`src/rtl/ysyx_pc_pkg.sv`:
```
// Shared types for the PC generator: next-PC source encoding, FSM states
// and the default reset vector.
package ysyx_pc_pkg;

  typedef enum logic [2:0] {
    PC_SEQ  = 3'b000,
    PC_JALR = 3'b001,
    PC_JAL  = 3'b010,
    PC_BR   = 3'b100,
    PC_CSR  = 3'b101
  } pc_sel_e;

  typedef enum logic [1:0] {
    ST_RESET    = 2'd0,
    ST_OFFER    = 2'd1,
    ST_WAIT_UPD = 2'd2
  } pc_state_e;

  localparam logic [31:0] RESET_VEC_DEFAULT = 32'h8000_0000;

endpackage

```
`src/rtl/ysyx_ras.sv`:
```
// Circular return-address stack: pushes overwrite the oldest entry when full,
// pops on empty are ignored, push+pop together replaces the top entry.
module ysyx_ras #(
  parameter int  XLEN      = 32,
  parameter int  RAS_DEPTH = 8,
  localparam int PTR_W     = $clog2(RAS_DEPTH)
) (
  input  logic             clk,
  input  logic             rst,
  input  logic             push,
  input  logic             pop,
  input  logic [XLEN-1:0]  push_data,
  output logic [XLEN-1:0]  top,
  output logic [PTR_W:0]   count
);

  localparam logic [PTR_W:0] FULL_COUNT = (PTR_W + 1)'(RAS_DEPTH);

  logic [XLEN-1:0]  mem_q [RAS_DEPTH];
  logic [PTR_W-1:0] ptr_q, ptr_d;
  logic [PTR_W:0]   count_q, count_d;
  logic             wr_en;
  logic [PTR_W-1:0] wr_idx;
  logic [PTR_W-1:0] top_idx;

  // NOTE: every signal assigned in always_comb gets a default first so no latch is inferred.
  always_comb begin
    ptr_d   = ptr_q;
    count_d = count_q;
    wr_en   = 1'b0;
    wr_idx  = ptr_q;
    if (push && pop && (count_q != '0)) begin
      wr_en  = 1'b1;
      wr_idx = ptr_q - 1'b1;
    end else if (push) begin
      wr_en = 1'b1;
      ptr_d = ptr_q + 1'b1;
      if (count_q != FULL_COUNT) count_d = count_q + 1'b1;
    end else if (pop && (count_q != '0)) begin
      ptr_d   = ptr_q - 1'b1;
      count_d = count_q - 1'b1;
    end
  end

  // NOTE: sequential state uses non-blocking assignments so all flops update together.
  always_ff @(posedge clk) begin
    if (rst) begin
      ptr_q   <= '0;
      count_q <= '0;
    end else begin
      ptr_q   <= ptr_d;
      count_q <= count_d;
    end
  end

  // NOTE: the storage array is deliberately not reset; count_q gates every read.
  always_ff @(posedge clk) begin
    if (wr_en) mem_q[wr_idx] <= push_data;
  end

  assign top_idx = ptr_q - 1'b1;
  assign top     = (count_q != '0) ? mem_q[top_idx] : '0;
  assign count   = count_q;

endmodule

```
`src/rtl/ysyx_pc_gen_ras.sv`:
```
// Architectural PC holder: offers pc to fetch, commits one next-PC update per
// instruction, flags misaligned targets and drives the return-address stack.
module ysyx_pc_gen_ras
  import ysyx_pc_pkg::*;
#(
  parameter int              XLEN      = 32,
  parameter logic [XLEN-1:0] RESET_VEC = XLEN'(RESET_VEC_DEFAULT),
  parameter int              RAS_DEPTH = 8,
  localparam int             RAS_PTR_W = $clog2(RAS_DEPTH)
) (
  input  logic                 clk,
  input  logic                 rst,
  output logic [XLEN-1:0]      pc,
  output logic                 pc_valid,
  input  logic                 pc_ready,
  input  logic                 upd_valid,
  output logic                 upd_ready,
  input  logic [2:0]           pc_sel,
  input  logic [XLEN-1:0]      rs1_data,
  input  logic [XLEN-1:0]      imm_data,
  input  logic                 br_taken,
  input  logic [XLEN-1:0]      csr_pc,
  input  logic                 is_call,
  input  logic                 is_ret,
  output logic [XLEN-1:0]      ras_top,
  output logic [RAS_PTR_W:0]   ras_count,
  output logic                 misalign_err
);

  pc_state_e       state_q, state_d;
  logic [XLEN-1:0] pc_q, pc_d;
  logic            misalign_q, misalign_d;
  logic [XLEN-1:0] seq_pc, jalr_sum, next_pc;
  logic            commit;
  logic            ras_push, ras_pop;

  assign seq_pc   = pc_q + XLEN'(4);
  assign jalr_sum = rs1_data + imm_data;

  always_comb begin
    next_pc = seq_pc;
    case (pc_sel_e'(pc_sel))
      PC_JALR: next_pc = {jalr_sum[XLEN-1:1], 1'b0};
      PC_JAL:  next_pc = pc_q + imm_data;
      PC_BR:   next_pc = br_taken ? (pc_q + imm_data) : seq_pc;
      PC_CSR:  next_pc = csr_pc;
      default: next_pc = seq_pc;
    endcase
  end

  // Moore handshake outputs: pc_valid and upd_ready are never high together.
  always_comb begin
    state_d    = state_q;
    pc_d       = pc_q;
    misalign_d = 1'b0;
    commit     = 1'b0;
    pc_valid   = 1'b0;
    upd_ready  = 1'b0;
    case (state_q)
      ST_RESET: state_d = ST_OFFER;
      ST_OFFER: begin
        pc_valid = 1'b1;
        if (pc_ready) state_d = ST_WAIT_UPD;
      end
      ST_WAIT_UPD: begin
        upd_ready = 1'b1;
        if (upd_valid) begin
          commit     = 1'b1;
          pc_d       = next_pc;
          misalign_d = next_pc[1];
          state_d    = ST_OFFER;
        end
      end
      default: state_d = ST_RESET;
    endcase
  end

  always_ff @(posedge clk) begin
    if (rst) begin
      state_q    <= ST_RESET;
      pc_q       <= RESET_VEC;
      misalign_q <= 1'b0;
    end else begin
      state_q    <= state_d;
      pc_q       <= pc_d;
      misalign_q <= misalign_d;
    end
  end

  // Call/return hints only count on jal/jalr commits; the link is the old pc+4.
  assign ras_push = commit && is_call &&
                    ((pc_sel_e'(pc_sel) == PC_JALR) || (pc_sel_e'(pc_sel) == PC_JAL));
  assign ras_pop  = commit && is_ret && (pc_sel_e'(pc_sel) == PC_JALR);

  ysyx_ras #(
    .XLEN      (XLEN),
    .RAS_DEPTH (RAS_DEPTH)
  ) u_ras (
    .clk       (clk),
    .rst       (rst),
    .push      (ras_push),
    .pop       (ras_pop),
    .push_data (seq_pc),
    .top       (ras_top),
    .count     (ras_count)
  );

  assign pc           = pc_q;
  assign misalign_err = misalign_q;

endmodule

```
`config.mk`:
```
export PLATFORM = asap7
export DESIGN_NAME = ysyx_pc_gen_ras
export DESIGN_NICKNAME = d
export VERILOG_FILES = /design/src/rtl/ysyx_pc_pkg.sv /design/src/rtl/ysyx_ras.sv /design/src/rtl/ysyx_pc_gen_ras.sv
export SDC_FILE = /design/constraint.sdc
export NUM_CORES = 1
export LEC_CHECK = 0
export BUFFER_PORTS_ARGS = -buffer_cell BUFx2_ASAP7_75t_R
export CELL_PAD_IN_SITES_DETAIL_PLACEMENT = 1
export CELL_PAD_IN_SITES_GLOBAL_PLACEMENT = 1
export CORE_ASPECT_RATIO = 2
export CORE_UTILIZATION = 38
export CORNER = TC
export CTS_CLUSTER_SIZE = 12
export DETAILED_ROUTE_END_ITERATION = 12
export PLACE_DENSITY = 0.66
export SLEW_MARGIN = 10
export SYNTH_ARGS = -nofsm -noshare
export SYNTH_HDL_FRONTEND = slang
export SYNTH_SLANG_ARGS = --single-unit
```
`constraint.sdc`:
```
# times in ps, capacitances in fF
create_clock -name clk -period 577 [get_ports clk]
set_input_delay 28.85 -clock clk [delete_from_list [all_inputs] [get_ports clk]]
set_output_delay 28.85 -clock clk [all_outputs]
set_load 2 [all_outputs]
```
==> results of run 1 <==
through the flow:
step,std cells,hold WS (ps)
finish,2512,7.42
global route,2512,2.39
floorplan,2126,41.7
detailed placement,2456,63.3
global placement,2456,61.2
CTS,2511,0.0169
layer usage:
layer  vias up  GRT usage (%)  share of wire, %
M7           -              0                 0
M2       11424           21.6                35
M6           0              0                 0
M5           0           2.97               3.8
M3         905           26.7                55
M1        7634              -                 -
M4         151           1.60               6.0
worst reg2reg max path: stages, from the launching register on:
cell                  delay (ps)
DFFHQNx1_ASAP7_75t_R          64
INVx1_ASAP7_75t_R             40
AND2x2_ASAP7_75t_R            38
FAx1_ASAP7_75t_R              34
MAJx2_ASAP7_75t_R             42
AOI211x1_ASAP7_75t_R          14
OA211x2_ASAP7_75t_R           49
AOI211x1_ASAP7_75t_R          26
OA21x2_ASAP7_75t_R            36
OA21x2_ASAP7_75t_R            28
XNOR2x2_ASAP7_75t_R           34
AO221x1_ASAP7_75t_R           29
OA211x2_ASAP7_75t_R           35
synthesized netlist by cell type, drive strengths merged:
library cell	count
DFFHQN	298
OR2	22
OR4	5
AOI21	22
AO21	306
OA211	54
AO32	4
AO22	7
OR5	5
OAI22	2
AO211	4
OA31	3
AO31	1
BUF	154
XOR2	62
INV	96
AO222	3
NOR3	2
OAI21	17
NOR2	175
AND5	1
AOI221	2
AND2	204
XNOR2	82
NAND3	3
OA22	4
NAND2	150
AND4	12
OA222	58
OA21	154
MAJ	49
FA	4
AOI211	11
AND3	45
AO221	61
OR3	44
placed cells by master, fill, tap and decap left out, types with 3 or more instances in the layout:
master                instances
XOR2x2_ASAP7_75t_R           62
OAI21x1_ASAP7_75t_R          17
OA31x2_ASAP7_75t_R            3
AOI21x1_ASAP7_75t_R          22
AO211x2_ASAP7_75t_R           4
OR5x1_ASAP7_75t_R             5
OA222x2_ASAP7_75t_R          58
OA21x2_ASAP7_75t_R          154
BUFx3_ASAP7_75t_R            23
OA211x2_ASAP7_75t_R          54
BUFx6f_ASAP7_75t_R            7
AND3x1_ASAP7_75t_R           45
AO222x2_ASAP7_75t_R           3
AO21x1_ASAP7_75t_R          306
BUFx16f_ASAP7_75t_R          26
INVx1_ASAP7_75t_R            94
AOI211x1_ASAP7_75t_R         11
AO221x1_ASAP7_75t_R          61
NAND3x1_ASAP7_75t_R           3
BUFx2_ASAP7_75t_R           202
AO22x1_ASAP7_75t_R            7
OR3x1_ASAP7_75t_R            44
AO32x1_ASAP7_75t_R            4
OA22x2_ASAP7_75t_R            4
FAx1_ASAP7_75t_R              4
AND2x2_ASAP7_75t_R          204
AND4x1_ASAP7_75t_R           12
NOR2x1_ASAP7_75t_R          175
OR2x2_ASAP7_75t_R            22
NAND2x1_ASAP7_75t_R         150
DFFHQNx1_ASAP7_75t_R        296
MAJx2_ASAP7_75t_R            49
XNOR2x2_ASAP7_75t_R          82
BUFx8_ASAP7_75t_R             3
OR4x1_ASAP7_75t_R             5
final timing paths:
kind                            endpoint  depth (start not counted)
max                           ras_top[0]                          6
min                  pc[25]$_SDFFE_PP0P_                          4
max reg2reg          pc[24]$_SDFFE_PP0P_                         12
min reg2reg  u_ras.mem_q[1][2]$_DFFE_PP_                          2
state kept, by name, indices dropped and copies added (netlist names):
| register | flops |
|---|---|
| pc | 32 |
| u_ras.mem_q | 256 |
| misalign_err | 1 |
| state_q | 2 |
| u_ras.ptr_q | 3 |
| u_ras.count | 4 |
power groups by stage:
stage / sequential [mW] / clock [mW] / combinational (mW)
after floorplan: 0.665 / 0 / 0.192
after global placement: 0.667 / 0 / 0.233
after detailed placement: 0.667 / 0 / 0.234
after CTS: 0.651 / 0.590 / 0.237
after global routing: 0.651 / 0.609 / 0.246
final: 0.651 / 0.584 / 0.236
logic make-up after synthesis:
logic type                 count (synthesis)  share of synthesized area [%]
AOI/OAI and AO/OA                        713                           29.2
and+or+nand+nor                          668                           21.8
DFF                                      298                           32.0
buffers and inverters                    250                           5.71
xor gates and xnor gates                 144                           8.51
adders and majority gates                 53                           2.67
cell type report:
| cell class | instances | area share [%] |
|---|---|---|
| Inverter | 96 | 1.43 |
| Timing Repair Buffer | 221 | 5.75 |
| Tap cell | 278 | 2.75 |
| Clock buffer | 41 | 3.32 |
| Sequential cell | 298 | 29.5 |
| Multi-Input combinational cell | 1578 | 57.3 |
==> impl_table.tex, run 1 <==
\begin{tabular}{lr}
\hline
Metric & Value \\
\hline
\multicolumn{2}{l}{\textbf{Status}} \\
Status & finished clean \\
\multicolumn{2}{l}{\textbf{Final layout}} \\
Fin util & 41.7\% \\
Total area of sequential cells & 86.9 sq um \\
Final design instance area without fill & 295 sq um \\
Inserted Diodes & 0 \\
Fill cells & 4,398 \\
Fraction of final layout cells with drive strength greater than 1 & 43.2\% \\
NumNets Final & 2,333 \\
Relative area change from synthesis to final layout & 8.71\% \\
Multi-input gate area in the final layout & 169 sq um \\
\multicolumn{2}{l}{\textbf{Min path}} \\
Worst min path class & in -> reg \\
Startpoint of the most critical hold path & rst \\
\multicolumn{2}{l}{\textbf{Pwr}} \\
Total power draw & 1.47 mW \\
Clock network power share & 39.7\% \\
Share of power burned in registers & 44.3\% \\
VDD IR-drop max & 0.00222 V \\
Proportion of total power due to net switching & 24.4\% \\
Int Power & 1.11 mW \\
Net switching power figure & 0.359 mW \\
Static Leakage & 299 nW \\
Combinational cell fraction of total power & 16.1\% \\
Power Density & 4990 mW/mm\^{}2 \\
\multicolumn{2}{l}{\textbf{Synth}} \\
Area contributors post-synth & DFFHQNx1\_ASAP7\_75t\_R (32\%), AO21x1\_ASAP7\_75t\_R (9.9\%), AND2x2\_ASAP7\_75t\_R (6.6\%), OA21x2\_ASAP7\_75t\_R (5.8\%), NOR2x1\_ASAP7\_75t\_R (5.6\%) \\
Netlist Area Pre-Place & 271 sq um \\
Gate Count Post-Synth & 2,126 \\
Mean instance size in the synthesized netlist & 0.128 sq um \\
Yosys synthesis warning count & 1 \\
Unique masters post-synth & 38 \\
\#FFs+latches synth & 298 \\
Post-synth top area share & 32.0\% \\
Post-synthesis net count & 2,236 \\
Biggest area consumer among synthesized cells & DFFHQNx1\_ASAP7\_75t\_R \\
Portion of the post-synthesis area used by sequential elements & 32.0\% \\
\multicolumn{2}{l}{\textbf{Timing}} \\
Clock skew after layout & 11.5 ps \\
Transition time of the tightest slew-check pin & 232 ps \\
Worst setup margin & 37.9 ps \\
Clock period minus final worst setup slack & 539 ps \\
Max Freq & 1860 MHz \\
Final critical-path share of the clock period & 93.4\% \\
Final-report hold violation count & 0 \\
Number of setup violations in the final report & 0 \\
Final number of max-transition violations & 0 \\
Setup TNS after final layout & 0 ps \\
Unrepaired setup endpoints after global routing & false \\
Worst slew margin & 27.6\% \\
\multicolumn{2}{l}{\textbf{Drt}} \\
Per-cell routed wire length & 3.10 microns \\
DR vias/cell & 8.01 \\
TritonRoute pass-1 iters & 5 \\
Remaining number of nets flagged by the antenna check after routing & 0 \\
Vias after detailed routing & 20,114 \\
DRC violations left & 0 \\
DR WL M3 & 4330 microns \\
M2 Routed Length & 2710 microns \\
Initial detailed-routing violation count & 429 \\
Post-detailed-routing wire length & 7800 microns \\
Detail Route M4 WL & 464 microns \\
\multicolumn{2}{l}{\textbf{Global route}} \\
Overflow left after global routing & 0 \\
Global-route wire length before repair & 11,400 microns \\
Maximum number of pins on one net before global-route repair & 65 \\
Aggregate global-route resource usage & 11.1\% \\
Number of global-route vias before repair & 19,403 \\
\multicolumn{2}{l}{\textbf{Critical path}} \\
Data arrival at the endpoint of the critical path & 510 ps \\
Number of buffers and inverters on the critical path & 1 \\
Launching instance or port of the critical path & u\_ras.ptr\_q[0]\$\_SDFFE\_PP0P\_ \\
Maximum single-stage delay on the critical path & 112 ps \\
Critical path data required time & 548 ps \\
Startpoint type of the worst setup path & flop \\
Worst reg2reg startpoint & pc[0]\$\_SDFFE\_PP0P\_ \\
Critical path's top delay family & simple AND/OR/NAND/NOR gates \\
Max stage delay cell, worst path & DFFHQNx2\_ASAP7\_75t\_R \\
CP Cell Sequence & NAND2x1, AND2x2, OA222x2, AO21x1, NOR2x1, BUFx2 \\
Kind of capture point of the worst setup path & primary output \\
Crit path max fanout & 28 \\
Worst-case register-to-register setup slack & 95 ps \\
Kind of critical path & reg -> out \\
\multicolumn{2}{l}{\textbf{Clock network}} \\
Gates resized, CTS repair & 0 \\
Setup Buffers After CTS & 0 \\
Number of H-tree branching levels & 1 \\
Clock tree from TritonCTS & done \\
Clock buffer count from CTS & 28 \\
Number of buffers inserted by hold repair at cts & 14 \\
Maximum number of buffers from clock root to sink & 3 \\
CTS root buf & BUFx8\_ASAP7\_75t\_R \\
Clock insertion delay at the later pin of the skew report & 99 ps \\
Reg clk slew, reported paths & 14 ps \\
CTS Sinks & 298 \\
\multicolumn{2}{l}{\textbf{Placed design}} \\
Weighted congestion reported at the end of routability-driven placement & 0.561 \\
Cell Area, Placed & 284 sq um \\
Worst setup timing slack at the placement stage & 101 ps \\
Half-perimeter wire length of the detailed placement result & 5640 microns \\
Count of port buffers added during placement & 176 \\
\multicolumn{2}{l}{\textbf{Job}} \\
Max Cap Viol & 0 \\
\multicolumn{2}{l}{\textbf{Floorplan}} \\
\# rows & 139 \\
Initial standard-cell utilization of the core & 38.4\% \\
Core Area & 707 sq um \\
Die outline width & 20.9 microns \\
Number of top-level pins & 177 \\
Height of the die & 39.8 microns \\
Total die area & 831 sq um \\
\hline
\end{tabular}
No activity file was read; power rests on OpenSTA's default activity.
==> run 2: changes to the inputs <==
--- a/config.mk
+++ b/config.mk
@@ -6,14 +6,12 @@
 export NUM_CORES = 1
 export LEC_CHECK = 0
 export BUFFER_PORTS_ARGS = -buffer_cell BUFx2_ASAP7_75t_R
-export CELL_PAD_IN_SITES_DETAIL_PLACEMENT = 1
-export CELL_PAD_IN_SITES_GLOBAL_PLACEMENT = 1
 export CORE_ASPECT_RATIO = 2
-export CORE_UTILIZATION = 38
+export CORE_UTILIZATION = 60
 export CORNER = TC
 export CTS_CLUSTER_SIZE = 12
 export DETAILED_ROUTE_END_ITERATION = 12
-export PLACE_DENSITY = 0.66
+export PLACE_DENSITY = 0.8
 export SLEW_MARGIN = 10
 export SYNTH_ARGS = -nofsm -noshare
 export SYNTH_HDL_FRONTEND = slang
==> run 2 against run 1 <==
Routed wire length is 19% lower. Highest routed layer unchanged. Utilization is 24 points higher. Via count is 0.36% lower. Critical path type unchanged. Worst setup slack worse by 7.9 ps. Critical endpoint is now ras_top[7]. Design area is 0.67% lower. Fmax is 1.4% lower. Register-to-register slack better by 9 ps. Total power is 0.91% lower. Count of clock-buffer cells in the layout is 4 lower. Critical path depth is 1 higher. Sequential power hardly changed. Cell count is 2.5% lower.
==> impl_table.tex, run 2 (synthesis results as in run 1) <==
\begin{tabular}{lr}
\hline
Metric & Value \\
\hline
\multicolumn{2}{l}{\textbf{Critical path}} \\
Data arrival at the endpoint of the critical path & 518 ps (+8 ps) \\
Startpoint type of the worst setup path & flop \\
Kind of critical path & reg -> out \\
Crit path max fanout & 62 (+120\%) \\
Kind of capture point of the worst setup path & primary output \\
Critical path data required time & 548 ps (about the same) \\
\multicolumn{2}{l}{\textbf{Pwr}} \\
Clock network power share & 39.4\% (-0.3 points) \\
Total power draw & 1.46 mW (-0.91\%) \\
Int Power & 1.10 mW (-1.1\%) \\
Proportion of total power due to net switching & 24.5\% (+0.12 points) \\
Power Density & 4980 mW/mm\^{}2 (-0.24\%) \\
Combinational cell fraction of total power & 15.9\% (-0.2 points) \\
Share of power burned in registers & 44.7\% (+0.4 points) \\
VDD IR-drop max & 0.00402 V (+81\%) \\
Net switching power figure & 0.358 mW (-0.43\%) \\
Static Leakage & 298 nW (-0.31\%) \\
\multicolumn{2}{l}{\textbf{Status}} \\
Status & finished clean \\
\multicolumn{2}{l}{\textbf{Drt}} \\
Initial detailed-routing violation count & 511 (+19\%) \\
Remaining number of nets flagged by the antenna check after routing & 0 (unchanged) \\
TritonRoute pass-1 iters & 4 (-1) \\
Vias after detailed routing & 20,041 (-0.36\%) \\
DR vias/cell & 8.18 (+2.2\%) \\
Post-detailed-routing wire length & 6310 microns (-19\%) \\
DRC violations left & 0 (unchanged) \\
Per-cell routed wire length & 2.58 microns (-17\%) \\
\multicolumn{2}{l}{\textbf{Final layout}} \\
Fill cells & 2,373 (-46\%) \\
Multi-input gate area in the final layout & 169 sq um (unchanged) \\
Inserted Diodes & 0 (unchanged) \\
Relative area change from synthesis to final layout & 7.98\% \\
NumNets Final & 2,330 (-0.13\%) \\
Flip-flop count of the largest register, all copies and words added & 256 (unchanged) \\
Leading cell type in the layout, fill and taps excluded & AO21x1\_ASAP7\_75t\_R \\
Total area of sequential cells & 86.9 sq um (about the same) \\
Fraction of final layout cells with drive strength greater than 1 & 43.0\% (-0.20 points) \\
Register with the most flip-flops & u\_ras.mem\_q \\
Commonest cells after routing, fill and taps aside & AO21x1\_ASAP7\_75t\_R (306), DFFHQNx1\_ASAP7\_75t\_R (297), AND2x2\_ASAP7\_75t\_R (204) \\
\multicolumn{2}{l}{\textbf{Clock network}} \\
Setup Buffers After CTS & 0 (unchanged) \\
Clock insertion delay at the later pin of the skew report & 102 ps (+3 ps) \\
Number of H-tree branching levels & 1 (unchanged) \\
CTS Sinks & 298 (unchanged) \\
Clock buffer count from CTS & 28 (unchanged) \\
Clock tree from TritonCTS & done \\
CTS root buf & BUFx8\_ASAP7\_75t\_R \\
Reg clk slew, reported paths & 14 ps (about the same) \\
Number of buffers inserted by hold repair at cts & 13 (-1) \\
Gates resized, CTS repair & 0 (unchanged) \\
Maximum number of buffers from clock root to sink & 3 (unchanged) \\
\multicolumn{2}{l}{\textbf{Global route}} \\
Global-route wire length before repair & 9550 microns (-16\%) \\
Aggregate global-route resource usage & 13.5\% (+2.5 points) \\
Number of global-route vias before repair & 18,187 (-6.3\%) \\
Maximum number of pins on one net before global-route repair & 65 (unchanged) \\
Overflow left after global routing & 0 (unchanged) \\
\multicolumn{2}{l}{\textbf{Placed design}} \\
Weighted congestion reported at the end of routability-driven placement & 0.600 (+7.0\%) \\
Half-perimeter wire length of the detailed placement result & 4380 microns (-22\%) \\
Count of port buffers added during placement & 176 (unchanged) \\
\multicolumn{2}{l}{\textbf{Floorplan}} \\
Height of the die & 32.1 microns (-19\%) \\
Number of top-level pins & 177 (unchanged) \\
Initial standard-cell utilization of the core & 60.5\% (+22 points) \\
\# rows & 111 (-20\%) \\
Core Area & 448 sq um (-37\%) \\
Die outline width & 17.0 microns (-18\%) \\
Total die area & 546 sq um (-34\%) \\
\multicolumn{2}{l}{\textbf{Timing}} \\
Final worst hold slack & 3.38 ps (-4.04 ps) \\
Transition time of the tightest slew-check pin & 259 ps (+27.2 ps) \\
Clock period minus final worst setup slack & 547 ps (+7.89 ps) \\
Final-report hold violation count & 0 (unchanged) \\
Final number of max-transition violations & 0 (unchanged) \\
Final critical-path share of the clock period & 94.8\% (+1.4 points) \\
Max Freq & 1830 MHz (-1.4\%) \\
Number of setup violations in the final report & 0 (unchanged) \\
Clock skew after layout & 15.4 ps (+3.89 ps) \\
Setup TNS after final layout & 0 ps (unchanged) \\
Worst slew margin & 19.1\% (-8.5 points) \\
Unrepaired setup endpoints after global routing & false \\
\multicolumn{2}{l}{\textbf{Job}} \\
Max Cap Viol & 0 (unchanged) \\
\multicolumn{2}{l}{\textbf{Min path}} \\
Worst min path class & in -> reg \\
\hline
\end{tabular}
## run 2: cell count changes in the layout (fill, tap and decap cells not counted)
cell	previous run	this run
BUFx2_ASAP7_75t_R	202	197
BUFx6f_ASAP7_75t_R	7	5
BUFx16f_ASAP7_75t_R	26	25
BUFx3_ASAP7_75t_R	23	24
CKINVDCx20_ASAP7_75t_R	0	1
DFFHQNx1_ASAP7_75t_R	296	297
DFFHQNx2_ASAP7_75t_R	2	1
## run 2: worst paths after layout
| path | start | end | slack [ps] | cells past startpoint |
|---|---|---|---|---|
| hold / removal | csr_pc[28] | pc[28]$_SDFFE_PP0P_ | 3 | 4 |
| hold reg to reg | u_ras.mem_q[1][13]$_DFFE_PP_ | u_ras.mem_q[1][13]$_DFFE_PP_ | 65 | 2 |
| setup / recovery | u_ras.ptr_q[1]$_SDFFE_PP0P_ | ras_top[7] | 30 | 7 |
| setup reg to reg | pc[0]$_SDFFE_PP0P_ | pc[24]$_SDFFE_PP0P_ | 104 | 12 |
## run 2: per-layer routing
metal,up-vias,wire [microns],track usage [%]
M1,7625,-,-
M2,10954,2190,31.0
M3,1349,3270,29.6
M4,113,742,2.93
M5,0,111,1.81
M6,0,0,0
M7,-,0,0
## run 2: per-stage QoR
step                utilization [%]  cell area (sq um)  instances  worst slack [ps]
global route                   65.3                293       2450              20.3
global placement               62.9                282       2399               113
CTS                            65.3                293       2450              34.1
floorplan                         -                271       2126               146
detailed placement             62.9                282       2399               112
finish                         65.3                293       2450              30.0
## run 2: critical path, cell delays in order, from the launching register on
cell and delay, ps:
DFFHQNx2_ASAP7_75t_R 58, BUFx3_ASAP7_75t_R 77, AND3x1_ASAP7_75t_R 127, BUFx3_ASAP7_75t_R 54, AO21x1_ASAP7_75t_R 23, AO21x1_ASAP7_75t_R 23, NOR2x1_ASAP7_75t_R 11, BUFx2_ASAP7_75t_R 30
## run 2: power groups by stage
stage | Sequential, mW | Combinational (mW) | Clock, mW
3_3_place_gp | 0.667 | 0.227 | 0
5_1_grt | 0.651 | 0.241 | 0.597
4_1_cts | 0.651 | 0.231 | 0.577
6_report | 0.651 | 0.232 | 0.575
3_5_place_dp | 0.667 | 0.228 | 0
2_1_floorplan | 0.665 | 0.192 | 0
## run 2: area by class of cell
class | instances | area share [%]
tap | 222 | 2.21
inverter | 96 | 1.44
sequential | 298 | 29.7
clock inverter | 1 | 0.189
timing repair buffer | 218 | 5.67
clock buffer | 37 | 3.16
multi-input combinational | 1578 | 57.7
==> run 3: changes to the inputs <==
--- a/config.mk
+++ b/config.mk
@@ -6,8 +6,11 @@
 export NUM_CORES = 1
 export LEC_CHECK = 0
 export BUFFER_PORTS_ARGS = -buffer_cell BUFx2_ASAP7_75t_R
+export CAP_MARGIN = 10
+export CELL_PAD_IN_SITES_DETAIL_PLACEMENT = 1
+export CELL_PAD_IN_SITES_GLOBAL_PLACEMENT = 1
 export CORE_ASPECT_RATIO = 2
-export CORE_UTILIZATION = 60
+export CORE_UTILIZATION = 48
 export CORNER = TC
 export CTS_CLUSTER_SIZE = 12
 export DETAILED_ROUTE_END_ITERATION = 12
==> run 3 against run 2 <==
Utilization shrank 13 points. Via count is essentially flat. First-iteration DRC count is 0.78% lower. Cell count increased by 1.2%. Clock skew is 0.35 ps higher. Non-clock buffer count increased by 4. Critical path type unchanged. Highest routed layer unchanged.
==> impl_table.tex, run 3 (synthesis results as in run 1) <==
\begin{tabular}{lr}
\hline
Metric & Value \\
\hline
\multicolumn{2}{l}{\textbf{Drt}} \\
Per-cell routed wire length & 2.81 microns (+9.0\%) \\
Initial detailed-routing violation count & 507 (-0.78\%) \\
Vias after detailed routing & 20,058 (+0.085\%) \\
M2 Routed Length & 2600 microns (+18\%) \\
TritonRoute pass-1 iters & 4 (unchanged) \\
Post-detailed-routing wire length & 6970 microns (+10\%) \\
Detail Route M4 WL & 624 microns (-16\%) \\
DR vias/cell & 8.09 (-1.1\%) \\
DR WL M3 & 3620 microns (+11\%) \\
DRC violations left & 0 (unchanged) \\
Remaining number of nets flagged by the antenna check after routing & 0 (unchanged) \\
\multicolumn{2}{l}{\textbf{Timing}} \\
Unrepaired setup endpoints after global routing & false \\
Number of setup violations in the final report & 0 (unchanged) \\
Final critical-path share of the clock period & 85.6\% (-9.2 points) \\
Clock skew after layout & 15.8 ps (+0.354 ps) \\
Final-report hold violation count & 0 (unchanged) \\
Transition time of the tightest slew-check pin & 190 ps (-69.4 ps) \\
Worst setup margin & 82.9 ps (+52.8 ps) \\
Final number of max-transition violations & 0 (unchanged) \\
Setup TNS after final layout & 0 ps (unchanged) \\
Max Freq & 2020 MHz (+11\%) \\
Clock period minus final worst setup slack & 494 ps (-52.8 ps) \\
Worst slew margin & 40.8\% (+22 points) \\
\multicolumn{2}{l}{\textbf{Global route}} \\
Global-route wire length before repair & 10,400 microns (+9.0\%) \\
Overflow left after global routing & 0 (unchanged) \\
Aggregate global-route resource usage & 12.3\% (-1.2 points) \\
Maximum number of pins on one net before global-route repair & 65 (unchanged) \\
Number of global-route vias before repair & 18,680 (+2.7\%) \\
\multicolumn{2}{l}{\textbf{Floorplan}} \\
Height of the die & 35.6 microns (+11\%) \\
\# rows & 124 (+12\%) \\
Core Area & 560 sq um (+25\%) \\
Die outline width & 18.8 microns (+10\%) \\
Total die area & 670 sq um (+23\%) \\
Initial standard-cell utilization of the core & 48.4\% (-12 points) \\
Number of top-level pins & 177 (unchanged) \\
\multicolumn{2}{l}{\textbf{Placed design}} \\
Worst setup timing slack at the placement stage & 111 ps (-1.54 ps) \\
Weighted congestion reported at the end of routability-driven placement & 0.589 (-2.0\%) \\
Count of port buffers added during placement & 176 (unchanged) \\
Half-perimeter wire length of the detailed placement result & 4880 microns (+11\%) \\
\multicolumn{2}{l}{\textbf{Critical path}} \\
Critical path data required time & 548 ps (about the same) \\
Startpoint type of the worst setup path & flop \\
Crit path max fanout & 28 (-55\%) \\
Data arrival at the endpoint of the critical path & 465 ps (-53 ps) \\
Kind of capture point of the worst setup path & primary output \\
Kind of critical path & reg -> out \\
\multicolumn{2}{l}{\textbf{Pwr}} \\
Power Density & 4970 mW/mm\^{}2 (-0.17\%) \\
VDD IR-drop max & 0.00298 V (-26\%) \\
Total power draw & 1.46 mW (+0.22\%) \\
Static Leakage & 299 nW (+0.22\%) \\
\multicolumn{2}{l}{\textbf{Clock network}} \\
Maximum number of buffers from clock root to sink & 3 (unchanged) \\
Clock tree from TritonCTS & done \\
Clock insertion delay at the later pin of the skew report & 104 ps (+2 ps) \\
CTS root buf & BUFx8\_ASAP7\_75t\_R \\
Gates resized, CTS repair & 0 (unchanged) \\
Number of H-tree branching levels & 1 (unchanged) \\
Clock buffer count from CTS & 28 (unchanged) \\
Reg clk slew, reported paths & 14 ps (about the same) \\
CTS Sinks & 298 (unchanged) \\
\multicolumn{2}{l}{\textbf{Min path}} \\
Worst min path class & in -> reg \\
\multicolumn{2}{l}{\textbf{Final layout}} \\
Fill cells & 3,859 (+63\%) \\
Fraction of final layout cells with drive strength greater than 1 & 43.1\% (+0.10 points) \\
Flip-flop count of the largest register, all copies and words added & 256 (unchanged) \\
NumNets Final & 2,334 (+0.17\%) \\
Commonest cells after routing, fill and taps aside & AO21x1\_ASAP7\_75t\_R (306), DFFHQNx1\_ASAP7\_75t\_R (297), AND2x2\_ASAP7\_75t\_R (204) \\
Leading cell type in the layout, fill and taps excluded & AO21x1\_ASAP7\_75t\_R \\
Register with the most flip-flops & u\_ras.mem\_q \\
Relative area change from synthesis to final layout & 8.40\% \\
Inserted Diodes & 0 (unchanged) \\
\multicolumn{2}{l}{\textbf{Status}} \\
Status & finished clean \\
\multicolumn{2}{l}{\textbf{Job}} \\
Max Cap Viol & 0 (unchanged) \\
\hline
\end{tabular}
run 3: changes by cell type in the layout (fill, tap and decap cells not counted), sizes merged:
| cell | before | now |
|---|---|---|
| BUF | 255 | 259 |
run 3: power by group:
part | switching, mW | internal, mW | total [mW]
logic | 0.108 | 0.126 | 0.235
registers | 0.0115 | 0.639 | 0.651
clock network | 0.241 | 0.335 | 0.575
total | 0.360 | 1.10 | 1.46
run 3: repair_timing:
item | in CTS | in global routing
endpoints found under the hold margin | 10 | 0
setup buffers | 0 | 0
hold buffers | 15 | 0
run 3: final timing paths:
path	from	to	slack, ps	depth (start not counted)
worst min-delay path	csr_pc[25]	pc[25]$_SDFFE_PP0P_	4	5
worst max-delay path	u_ras.ptr_q[1]$_SDFFE_PP0P_	ras_top[23]	83	6
worst min register to register	u_ras.mem_q[5][6]$_DFFE_PP_	u_ras.mem_q[5][6]$_DFFE_PP_	65	2
worst max register to register	pc[0]$_SDFFE_PP0P_	pc[24]$_SDFFE_PP0P_	105	12
run 3: final cells by class:
class	instances	area, sq um	share of cell area (%)
inverters	96	4.23	1.44
flip-flops and latches	298	86.9	29.6
clock buffers	37	9.24	3.14
clock inverters	1	0.554	0.188
well taps	248	7.23	2.46
repair buffers	222	17.0	5.78
multi-input cells	1578	169	57.4
run 3: per-stage QoR:
stage / instance area [sq um] / hold WS, ps / cells / util [%]
after global routing: 294 / 0.992 / 2480 / 52.5
after CTS: 294 / 0.0718 / 2480 / 52.5
after floorplan: 271 / 41.7 / 2126 / -
after global placement: 283 / 62.0 / 2427 / 50.5
after detailed placement: 283 / 61.7 / 2427 / 50.5
final: 294 / 4.47 / 2480 / 52.5
run 3: layer usage:
metal	track usage (%)	vias up	part of all wire (%)
M7	0	-	0
M6	0	0	0
M5	1.72	0	1.8
M4	2.33	98	9.0
M3	27.1	1002	52
M2	28.1	11325	37
M1	-	7633	-
run 3: critical path: stages, from the launching register on:
cell and delay (ps):
DFFHQNx2_ASAP7_75t_R 98, NAND2x1_ASAP7_75t_R 60, AND2x2_ASAP7_75t_R 82, OA222x2_ASAP7_75t_R 55, AO21x1_ASAP7_75t_R 19, NOR2x1_ASAP7_75t_R 13, BUFx2_ASAP7_75t_R 33
